### config.mk
export PLATFORM = asap7
export DESIGN_NAME = pipe_stage_skid
export DESIGN_NICKNAME = d
export VERILOG_FILES = /design/src/rtl/pipe_stage_skid.sv
export SDC_FILE = /design/constraint.sdc
export NUM_CORES = 1
export LEC_CHECK = 0
export BUFFER_PORTS_ARGS = -buffer_cell BUFx2_ASAP7_75t_R
export CAP_MARGIN = 20
export CORE_UTILIZATION = 45
export CORNER = BC
export DETAILED_ROUTE_END_ITERATION = 8
export PLACE_DENSITY = 0.68
export SYNTH_ARGS = -nofsm -noshare
export SYNTH_HDL_FRONTEND = slang
export SYNTH_SLANG_ARGS = --single-unit
### constraint.sdc
# times in ps, capacitances in fF
create_clock -name clk_i -period 330 [get_ports clk_i]
set_input_delay 66 -clock clk_i [delete_from_list [all_inputs] [get_ports clk_i]]
set_output_delay 66 -clock clk_i [all_outputs]
set_load 2 [all_outputs]
### src/rtl/pipe_stage_skid.sv
`default_nettype none
// ============================================================================
// Module   : pipe_stage_skid
// Purpose  : Parametrised pipeline-stage register with a 2-entry skid buffer.
//            It carries a control bundle and a data payload between two
//            pipeline stages using a valid/ready handshake.
//            - in_ready_o comes straight from a flop, so downstream
//              backpressure never reaches upstream combinationally.
//            - flush_i squashes every held entry. The control bundle is
//              zeroed in any invalid slot, so an empty slot is a bubble.
// Optional : PIPE_STAGE_PERF_EN adds saturating stall/bubble counters
//            (stall_cnt_o, bubble_cnt_o) and the CNT_W parameter.
// Ports    : clk_i        clock, rising edge
//            rst_i        asynchronous reset, active low
//            flush_i      squash all held entries at the next edge
//            in_valid_i   / in_ready_o / in_ctrl_i / in_data_i    upstream side
//            out_valid_o  / out_ready_i / out_ctrl_o / out_data_o downstream side
//            stall_cnt_o  cycles with out_valid_o=1 and out_ready_i=0 (perf only)
//            bubble_cnt_o cycles with out_valid_o=0 out of reset (perf only)
// Revision : 1.0 - initial release
// ============================================================================
module pipe_stage_skid #(
    parameter int DATA_W = 32,
    parameter int CTRL_W = 4
`ifdef PIPE_STAGE_PERF_EN
    ,
    parameter int CNT_W  = 16
`endif
) (
    input  logic              clk_i,
    input  logic              rst_i,
    input  logic              flush_i,
    input  logic              in_valid_i,
    output logic              in_ready_o,
    input  logic [CTRL_W-1:0] in_ctrl_i,
    input  logic [DATA_W-1:0] in_data_i,
    output logic              out_valid_o,
    input  logic              out_ready_i,
    output logic [CTRL_W-1:0] out_ctrl_o,
    output logic [DATA_W-1:0] out_data_o
`ifdef PIPE_STAGE_PERF_EN
    ,
    output logic [CNT_W-1:0]  stall_cnt_o,
    output logic [CNT_W-1:0]  bubble_cnt_o
`endif
);

    // Main slot drives the outputs and always holds the older entry.
    logic              main_v;
    logic [CTRL_W-1:0] main_ctrl;
    logic [DATA_W-1:0] main_data;

    // Skid slot catches the one entry accepted while main is stalled.
    logic              skid_v;
    logic [CTRL_W-1:0] skid_ctrl;
    logic [DATA_W-1:0] skid_data;

    // Registered copy of ~skid_v. It resets to 0, so the stage refuses
    // input while it is held in reset.
    logic              ready_q;

    logic              push;
    logic              pop;
    logic              main_free;

    assign in_ready_o  = ready_q;
    assign out_valid_o = main_v;
    assign out_ctrl_o  = main_ctrl;
    assign out_data_o  = main_data;

    assign push      = in_valid_i & ready_q;
    assign pop       = main_v & out_ready_i;
    assign main_free = ~main_v | pop;

    always_ff @(posedge clk_i or negedge rst_i) begin
        if (!rst_i) begin
            main_v    <= 1'b0;
            main_ctrl <= '0;
            main_data <= '0;
            skid_v    <= 1'b0;
            skid_ctrl <= '0;
            skid_data <= '0;
            ready_q   <= 1'b0;
        end else if (flush_i) begin
            // Squash both slots. A concurrent push is dropped. The data
            // registers keep their contents.
            main_v    <= 1'b0;
            main_ctrl <= '0;
            skid_v    <= 1'b0;
            ready_q   <= 1'b1;
        end else if (main_free) begin
            if (skid_v) begin
                // ready_q was low, so no push can coincide with this refill.
                main_v    <= 1'b1;
                main_ctrl <= skid_ctrl;
                main_data <= skid_data;
                skid_v    <= 1'b0;
            end else begin
                main_v <= push;
                if (push) begin
                    main_ctrl <= in_ctrl_i;
                    main_data <= in_data_i;
                end else begin
                    main_ctrl <= '0;
                end
            end
            ready_q <= 1'b1;
        end else if (push) begin
            // Main is stalled: park the new entry and close the input.
            skid_v    <= 1'b1;
            skid_ctrl <= in_ctrl_i;
            skid_data <= in_data_i;
            ready_q   <= 1'b0;
        end
    end

`ifdef PIPE_STAGE_PERF_EN
    localparam logic [CNT_W-1:0] CNT_MAX = '1;

    logic [CNT_W-1:0] stall_cnt;
    logic [CNT_W-1:0] bubble_cnt;

    assign stall_cnt_o  = stall_cnt;
    assign bubble_cnt_o = bubble_cnt;

    // These counters saturate, clear only on reset, and ignore flush.
    always_ff @(posedge clk_i or negedge rst_i) begin
        if (!rst_i) begin
            stall_cnt  <= '0;
            bubble_cnt <= '0;
        end else begin
            if (main_v && !out_ready_i && (stall_cnt != CNT_MAX)) begin
                stall_cnt <= stall_cnt + 1'b1;
            end
            if (!main_v && (bubble_cnt != CNT_MAX)) begin
                bubble_cnt <= bubble_cnt + 1'b1;
            end
        end
    end
`endif

endmodule
`default_nettype wire

==> results.md, run 1 <==
* Status: complete, no violations
* Peak VDD IR at 0.00541 V
* Setup TNS at 0 ps
* Fillcell total at 633
* GRT Total Usage at 0.0739
* Routed WL per cell at 1.66 microns
* Final wirelength at 977 microns
* Layout Skew at 2.69 ps
* Antenna diodes at 0
* Yosys synthesis warning count at 1
* Routability-driven placement congestion ratio at 0.527
* Pwr/cell area at 15500 mW/mm^2
* Share of cells above drive strength 1 at 0.273
* Worst Setup End Kind: flop
* DRC at 0
* Post-synth cell types at 15
* Final ANT Viol Nets at 0
* Post-route cell area at 64.4 sq um
* Critical path's largest stage delay at 44 ps
* CP Launch Type: flop
* CTS resizes at 0
* Die X at 12.8 microns
* Sequential Area at 28.4 sq um
* Setup violators final at 0
* Die area at 165 sq um
* CTS tree: built
* Initial Util at 0.465
* Mapped Cells at 364
* Worst slew margin at 0.355
* Largest net degree at the start of global routing at 76
* Fmax at 4.89 GHz
* CTS HTree Levels at 3
* Slowest CP cell: DFFASRHQNx1
* Num CTS Buffers at 9
* Syn_area_per_cell at 0.145 sq um
* Clock sink count at 75
* IO Pins at 79
* GRT overflow at 0
* DP Area at 62.5 sq um
* Setup CP Type: reg2reg
* Maximum clock path buffer count at 2
* Max-Cap Viols at 0
* Nets@finish at 548
* FF+latch count, synth at 75
* First-pass GRT wire length at 1590 microns
* PortBufs at 78
* Clock root cell: BUFx4
* CP Cell Sequence: OR3x1 > NOR3x2 > BUFx3 > NOR2x1 > AO21x1
* Row count at 39
* Footprint of the multi-input gates at 20.3 sq um
* P&R area growth vs syn at 21.7%
* Hpwl dp at 651 microns
* CTS clk-pin slew, worst paths at 17 ps
* Vias in the first global route at 3438
* Via count at 3649
* Power consumption at 0.000998 W
* Core box area at 114 sq um
* Static leakage at 27.8 nW
* Final min period at 204 ps
* Critical Path RT at 362 ps
* Post CTS Setup Buffer Count at 0
* Worst-margin pin slew at 207 ps
* Final WS setup at 126 ps
* CP max FO at 36
* Hold Slack at 23.9 ps
* RSZ-0062 raised after global routing: false
* Most frequent cells in the layout: BUFx2, DFFASRHQNx1, TIEHIx1, AO21x1, NOR2x1
* Hold_buf cts at 0
* Final Cycle Share at 0.619
* Drt initial violations at 131
* Fin. Hold Viols at 0
* Height of the die at 12.8 microns
* Worst hold path class: in2async
* Seq/Total Area, Yosys at 0.537
* Commonest non-fill, non-tap cell in the layout: BUFx2
* Setup Slack @ Placement at 93.8 ps
* Worst-Skew Late Latency at 45 ps
* CP Data Arrival Time at 236 ps
* Final Max Slew Viols at 0
* Via density at 6.18
* DR pass1 iterations at 4
* Synthesized cell area at 52.9 sq um
-- critical path: cells and delay by family (launching register included) --
kind | cells | cell delay (ps)
buf+inv | 1 | 36
compound gates | 1 | 14
flops | 1 | 44
simple gates | 3 | 79
-- final timing paths --
kind,end,from,cells after the start,slack [ps]
worst max-delay path,skid_data[29]$_DFFE_PN0P_,out_valid_o$_DFFE_PN0P_,5,126
worst min-delay path,out_data_o[28]$_DFFE_PN0P_,rst_i,2,24
worst max register to register,skid_data[29]$_DFFE_PN0P_,out_valid_o$_DFFE_PN0P_,5,126
worst min register to register,out_ctrl_o[1]$_DFFE_PN0P_,out_ctrl_o[1]$_DFFE_PN0P_,1,39
max in group asynchronous,skid_data[2]$_DFFE_PN0P_,rst_i,2,235
min in group clk_i,skid_data[25]$_DFFE_PN0P_,in_data_i[25],2,32
-- power by group --
part	internal (W)	total [W]	switching [W]
logic	0.000141	0.000266	0.000125
registers	0.000418	0.000474	0.0000565
clock network	0.000144	0.000258	0.000114
total	0.000703	0.000998	0.000295
-- synthesized netlist by cell type --
master       instances  area [sq um]
OAI22x1              4         0.583
BUFx3                5         0.437
DFFASRHQNx1         75          28.4
OR3x1               33          2.89
BUFx6f               4         0.583
TIEHIx1              1        0.0437
BUFx2               17          1.24
NOR3x2               1         0.292
OR2x2                1        0.0875
BUFx4f               1         0.117
NAND2x1              5         0.437
INVx1               40          1.75
AO21x1              70          6.12
NOR2x1              70          6.12
OA21x2              37          3.78
-- stage by stage --
| stage | utilization | instances |
|---|---|---|
| final | 0.566 | 590 |
| after global routing | 0.566 | 590 |
| after CTS | 0.566 | 590 |
| after detailed placement | 0.549 | 574 |
| after global placement | 0.549 | 574 |
| after floorplan | - | 438 |
-- cells by family (layout without fill, tap and decap cells) --
family | after synthesis | count (layout) | share of synthesized area
AOI/OAI and AO/OA | 111 | 111 | 0.198
buffers and inverters | 67 | 141 | 0.0780
and+or+nand+nor | 110 | 110 | 0.186
DFF | 75 | 75 | 0.537
other | 1 | 75 | 0.000827
-- final cells by class --
class / instances / share of cell area
sequential: 75 / 0.441
multi-input combinational: 221 / 0.315
inverter: 40 / 0.0272
tap: 78 / 0.0353
timing repair buffer: 85 / 0.0996
clock buffer: 16 / 0.0303
tie: 75 / 0.0509
-- layer usage --
layer | up-vias | global-route usage | share of wire | wire, microns
M1 | 1386 | - | - | -
M2 | 1996 | 0.162 | 0.38 | 372
M3 | 210 | 0.144 | 0.48 | 468
M4 | 57 | 0.0268 | 0.090 | 88
M5 | 0 | 0.0319 | 0.048 | 47
M6 | 0 | 0 | 0 | 0
M7 | - | 0 | 0 | 0
-- state kept, by name, summed over array words and instances (netlist names) --
name	count
out_ctrl_o	4
skid_data	32
out_valid_o	1
out_data_o	32
skid_ctrl	4
skid_v	1
in_ready_o	1
No activity file was read; power rests on OpenSTA's default activity.
==> run 2: changes to the inputs <==
PLACE_DENSITY = 0.71   (was 0.68)
clock period = 170 ps   (was 330 ps; I/O delays follow)
==> results.md, run 2 (same netlist as run 1, synthesis figures left out) <==
* Clock sink count at 75 (unchanged)
* RSZ-0062 raised after global routing: false
* Setup TNS at 0 ps (unchanged)
* Num CTS Buffers at 9 (unchanged)
* Sequential power share at 0.468 (-0.007)
* Reg-to-Reg Start: skid_v$_DFFE_PN0P_
* Critical Path RT at 202 ps (-159 ps)
* DRC at 0 (unchanged)
* R2R Path End: out_data_o[9]$_DFFE_PN0P_
* Clock root cell: BUFx4
* Maximum clock path buffer count at 2 (unchanged)
* Largest net degree at the start of global routing at 65 (-14%)
* Final Max Slew Viols at 0 (unchanged)
* P&R area growth vs syn at 29.9%
* Power consumption at 0.00196 W (+97%)
* Height of the die at 12.8 microns (unchanged)
* CP Data Arrival Time at 196 ps (-40 ps)
* Die X at 12.8 microns (unchanged)
* Hpwl dp at 740 microns (+14%)
* Routed WL per cell at 1.63 microns (-1.7%)
* CTS clk-pin slew, worst paths at 17 ps (about the same)
* Drt initial violations at 81 (-38%)
* Worst Setup End Kind: flop
* Static leakage at 32.4 nW (+16%)
* CP Launch Type: flop
* NetSw at 0.000578 W (+96%)
* Register-to-register setup slack at 6 ps (-119 ps)
* WP buf/inv at 2 (+1)
* Wl on M2 at 350 microns (-5.9%)
* Row count at 39 (unchanged)
* Most frequent cells in the layout: BUFx2, DFFASRHQNx1, TIEHIx1, AO21x1, NOR2x1
* Setup CP Type: reg2reg
* Setup violators final at 0 (unchanged)
* Slowest CP cell: DFFASRHQNx1
* Critical path's largest stage delay at 56 ps (+13 ps)
* Setup Slack @ Placement at 8.48 ps (-85.3 ps)
* Clock power share at 0.253 (-0.005)
* Layout Skew at 2.46 ps (-0.228 ps)
* First-pass GRT wire length at 1660 microns (+4.2%)
* CTS HTree Levels at 3 (unchanged)
* Final ANT Viol Nets at 0 (unchanged)
* Worst-case reg-to-reg path depth at 6 (+1)
* Die area at 165 sq um (unchanged)
* Final wirelength at 1030 microns (+5.8%)
* IO Pins at 79 (unchanged)
* Vias in the first global route at 3579 (+4.1%)
* Nets@finish at 593 (+8.2%)
* DR pass1 iterations at 4 (unchanged)
* Worst-margin pin slew at 94.0 ps (-112 ps)
* PortBufs at 78 (unchanged)
* Initial Util at 0.465 (unchanged)
* Worst slew margin at 0.706 (+0.352)
* Peak VDD IR at 0.0109 V (+100%)
* Switch share at 0.294 (-0.00124)
* Worst hold path class: in2reg
* Final min period at 164 ps (-40.5 ps)
* GRT overflow at 0 (unchanged)
* Final Cycle Share at 0.964 (+0.345)
* Hold EP: skid_data[13]$_DFFE_PN0P_
* Via count at 3877 (+6.2%)
* Share of cells above drive strength 1 at 0.334 (+0.0605)
* Detail Route M3 WL at 515 microns (+10%)
* Core box area at 114 sq um (unchanged)
* Crit. Startpoint: skid_v$_DFFE_PN0P_
* Fin. Hold Viols at 0 (unchanged)
* Fmax at 6.10 GHz (+25%)
* Worst-Skew Late Latency at 46 ps (about the same)
* Int Pwr at 0.00139 W (+97%)
* Max-Cap Viols at 0 (unchanged)
* M4 wire length at 122 microns (+39%)
* Top Family by Delay on Critical Path: flip-flops
* CP max FO at 32 (-11%)
* Routability-driven placement congestion ratio at 0.523 (-0.87%)
* Via density at 6.11 (-1.3%)
* CP Cell Sequence: BUFx3 > BUFx16f > NOR2x1 > AO21x1 > OR3x1 > OA21x2
* Pwr/cell area at 28600 mW/mm^2 (+84%)
* Status: complete, no violations
* Antenna diodes at 0 (unchanged)
* Comb power frac at 0.279 (+0.013)
* Final WS setup at 6.12 ps (-119 ps)
* Commonest non-fill, non-tap cell in the layout: BUFx2
* Worst Hold Launch: in_data_i[13]
* CTS tree: built
* Hold path depth at 2
* GRT Total Usage at 0.0775 (+0.00356)
[run 2: cell count changes in the layout (fill, tap and decap cells not counted)]
cell,change
BUFx2,+31
BUFx3,+8
BUFx6f,+4
BUFx16f,+1
BUFx24,+1
INVx1,-1
INVx2,+1
[run 2: timing repair]
action,4_1_cts,5_1_grt
resized for setup,2,0
gates cloned,0,1
endpoints found under the hold margin,41,10
endpoints found under the setup margin,1,11
setup buffers,0,2
hold buffers,22,10
[run 2: worst max path at each step]
stage               cells past startpoint                    endpoint
global placement                        5  out_data_o[18]$_DFFE_PN0P_
finish                                  6   out_data_o[9]$_DFFE_PN0P_
global route                            3                  in_ready_o
floorplan                               5    skid_ctrl[0]$_DFFE_PN0P_
CTS                                     3                  in_ready_o
detailed placement                      5  out_data_o[18]$_DFFE_PN0P_
[run 2: power by group through the flow]
stage	logic [W]	clock network, W	registers [W]
2_1_floorplan	0.000393	0	0.000924
6_report	0.000547	0.000498	0.000919
5_1_grt	0.000577	0.000524	0.000926
3_5_place_dp	0.000530	0	0.000934
4_1_cts	0.000544	0.000504	0.000919
3_3_place_gp	0.000524	0	0.000930
[run 2: cell type report]
class | count | area, sq um
fillers | 620 | 45.0
well taps | 78 | 2.27
tie cells | 75 | 3.28
repair buffers | 130 | 10.7
inverters | 40 | 1.76
flip-flops and latches | 75 | 28.4
clock buffers | 16 | 1.95
multi-input cells | 221 | 20.3
[run 2: routing by layer]
| metal | up-vias | global-route usage | share of wire |
|---|---|---|---|
| M7 | - | 0 | 0 |
| M6 | 0 | 0 | 0 |
| M5 | 0 | 0.0329 | 0.044 |
| M4 | 54 | 0.0278 | 0.12 |
| M3 | 241 | 0.152 | 0.50 |
| M2 | 2106 | 0.170 | 0.34 |
| M1 | 1476 | - | - |
[run 2: metrics by stage]
step | area [sq um] | cells | hold WS [ps] | util
5_1_grt | 68.7 | 635 | 0.0227 | 0.604
6_report | 68.7 | 635 | 1.65 | 0.604
3_5_place_dp | 63.9 | 584 | 38.7 | 0.562
4_1_cts | 67.5 | 622 | 0.0116 | 0.594
3_3_place_gp | 63.9 | 584 | 39.3 | 0.562
2_1_floorplan | 56.1 | 438 | 17.1 | -
==> run 3: changes to the inputs <==
ABC_AREA = 1   (was not set)
CORE_MARGIN = 1   (was not set)
PLACE_DENSITY = 0.7   (was 0.71)
==> results.md, run 3 <==
* Status: complete, no violations
* Worst-margin pin slew at 53.9 ps (-40.1 ps)
* Final Cycle Share at 0.954 (-0.00962)
* CP max FO at 4 (-88%)
* Setup violators final at 0 (unchanged)
* Critical path's largest stage delay at 55 ps (about the same)
* Worst hold path class: in2reg
* Synthesized cell area at 64.2 sq um (+21%)
* Via density at 6.25 (+2.3%)
* Fmax at 6.16 GHz (+1.0%)
* Die X at 13.9 microns (+8.6%)
* Ys flop type: DFFASRHQNx1
* Hold Slack at 2.72 ps (+1.07 ps)
* M3 usage at 0.153 (+0.000740)
* Clock sink count at 75 (unchanged)
* Slowest CP cell: DFFASRHQNx1
* Worst slew margin at 0.832 (+0.125)
* Yosys synthesis warning count at 1 (unchanged)
* Pwr/cell area at 24000 mW/mm^2 (-16%)
* Final ANT Viol Nets at 0 (unchanged)
* GRT overflow at 0 (unchanged)
* Post-synth ARST share at 1.00 (unchanged)
* Mapped Cells at 449 (+23%)
* CP Data Arrival Time at 128 ps (-68 ps)
* Maximum clock path buffer count at 2 (unchanged)
* Final Max Slew Viols at 0 (unchanged)
* Post-synth top cells: OAI21x1, NAND2x1, DFFASRHQNx1, INVx1
* IO Pins at 79 (unchanged)
* Yosys top cell area share at 0.443 (-0.0946)
* WP buf/inv at 2 (unchanged)
* Largest net degree at the start of global routing at 73 (+12%)
* Grt peak-use layer: M2
* Setup CP Type: reg2out
* Vias in the first global route at 4084 (+14%)
* Final wirelength at 1200 microns (+16%)
* Die area at 194 sq um (+18%)
* Drt initial violations at 113 (+40%)
* Seq/Total Area, Yosys at 0.443 (-0.0946)
* Detail Route M3 WL at 589 microns (+14%)
* Num CTS Buffers at 9 (unchanged)
* Top Family by Delay on Critical Path: flip-flops
* Routed WL per cell at 1.72 microns (+5.9%)
* GRT Total Usage at 0.0778 (+0.000242)
* Max-Cap Viols at 0 (unchanged)
* Ranking of synthesized cells by area: DFFASRHQNx1, OAI21x1, NAND2x1
* Post-layout util at 0.566 (-0.0383)
* Syn_area_per_cell at 0.143 sq um (-1.6%)
* Initial Util at 0.466 (about the same)
* Most frequent cells in the layout: OAI21x1, BUFx2, NAND2x1, DFFASRHQNx1, TIEHIx1
* CP Cell Sequence: INVx1 > BUFx2
* Routability-driven placement congestion ratio at 0.532 (+1.8%)
* Via count at 4361 (+12%)
* Power consumption at 0.00187 W (-4.8%)
* Worst-Skew Late Latency at 46 ps (about the same)
* Wl on M2 at 444 microns (+27%)
* Height of the die at 13.9 microns (+8.6%)
* Fin. Hold Viols at 0 (unchanged)
* Antenna diodes at 0 (unchanged)
* Critical Path RT at 136 ps (-66 ps)
* Final min period at 162 ps (-1.64 ps)
* Peak VDD IR at 0.00721 V (-34%)
* CTS HTree Levels at 3 (unchanged)
* Clock root cell: BUFx4
* FF+latch count, synth at 75 (unchanged)
* First-pass GRT wire length at 1940 microns (+17%)
* CTS tree: built
* PortBufs at 78 (unchanged)
* Nets@finish at 648 (+9.3%)
* DRC at 0 (unchanged)
* CP Launch Type: flop
* Post-synth cell types at 19 (+4)
* CTS clk-pin slew, worst paths at 17 ps (about the same)
* Core box area at 138 sq um (+21%)
* GR Util M2 at 0.177 (+0.00727)
* Synth area leader: DFFASRHQNx1
* Hpwl dp at 870 microns (+18%)
* Worst Setup End Kind: output pin
* Layout Skew at 1.95 ps (-0.507 ps)
* P&R area growth vs syn at 21.6%
* Setup TNS at 0 ps (unchanged)
* M4 wire length at 118 microns (-3.3%)
* Share of cells above drive strength 1 at 0.268 (-0.0660)
* RSZ-0062 raised after global routing: false
* Commonest non-fill, non-tap cell in the layout: OAI21x1
* Static leakage at 35.6 nW (+9.8%)
* Global Route M4 Usage at 0.0194 (-0.00839)
* DR pass1 iterations at 2 (-2)
* Row count at 43 (+10%)
* Most common cell in the netlist: OAI21x1
-- run 3: timing repair --
item | CTS | global route
gates resized for setup | 0 | 0
endpoints found under the setup margin | 1 | 5
hold buffers | 2 | 1
pin swaps | 0 | 1
gates cloned | 0 | 0
hold endpoints to repair | 8 | 1
setup buffers | 1 | 0
-- run 3: worst register-to-register path: stages (launching register included) --
cell	delay (ps)
DFFASRHQNx1	55
BUFx3	23
NOR3x2	10
BUFx3	31
NAND3x1	16
NAND2x1	9
-- run 3: path summary, 6_finish.rpt --
| path | slack [ps] | endpoint | cells after the start | from |
|---|---|---|---|---|
| setup / recovery | 8 | out_valid_o | 2 | out_valid_o$_DFFE_PN0P_ |
| hold / removal | 3 | skid_data[23]$_DFFE_PN0P_ | 3 | in_data_i[23] |
| setup reg to reg | 13 | skid_data[31]$_DFFE_PN0P_ | 5 | out_valid_o$_DFFE_PN0P_ |
| hold reg to reg | 45 | out_data_o[24]$_DFFE_PN0P_ | 3 | out_data_o[24]$_DFFE_PN0P_ |
| max in group asynchronous | 135 | skid_data[30]$_DFFE_PN0P_ | 3 | rst_i |
| min in group asynchronous | 14 | skid_data[11]$_DFFE_PN0P_ | 3 | rst_i |
-- run 3: report_power, final --
| group | total [W] | switching [W] | leakage (nW) | internal (W) |
|---|---|---|---|---|
| combinational | 0.000630 | 0.000388 | 25.8 | 0.000241 |
| clock | 0.000452 | 0.000222 | 1.32 | 0.000230 |
| sequential | 0.000788 | 0.0000652 | 8.45 | 0.000723 |
-- run 3: kinds of logic after synthesis --
kind of cell | count (synthesis) | share of synthesized area
compound gates | 145 | 0.254
simple gates | 118 | 0.205
buf+inv | 110 | 0.0976
flops | 75 | 0.443
other cells | 1 | 0.000681
-- run 3: area by class of cell --
cell class                      count  area, sq um
Fill cell                         740         59.9
Inverter                           79         3.56
Multi-Input combinational cell    263         29.6
Clock buffer                       15         1.66
Tap cell                           86         2.51
Sequential cell                    75         28.4
Timing Repair Buffer              104         8.97
Tie cell                           75         3.28
Clock inverter                      1       0.0729
-- run 3: per-layer routing --
layer  part of all wire  up-vias
M7                    0        -
M2                 0.37     2392
M6                    0        0
M5                0.042        0
M4                0.098       54
M1                    -     1661
M3                 0.49      254
-- run 3: stage by stage --
stage          setup slack (ps)  instance area [sq um]  instances
3_5_place_dp               14.4                   76.0        678
4_1_cts                    5.03                   78.0        697
2_1_floorplan              10.9                   67.4        523
6_report                   7.75                   78.1        698
5_1_grt                    2.85                   78.1        698
3_3_place_gp               16.1                   76.0        678
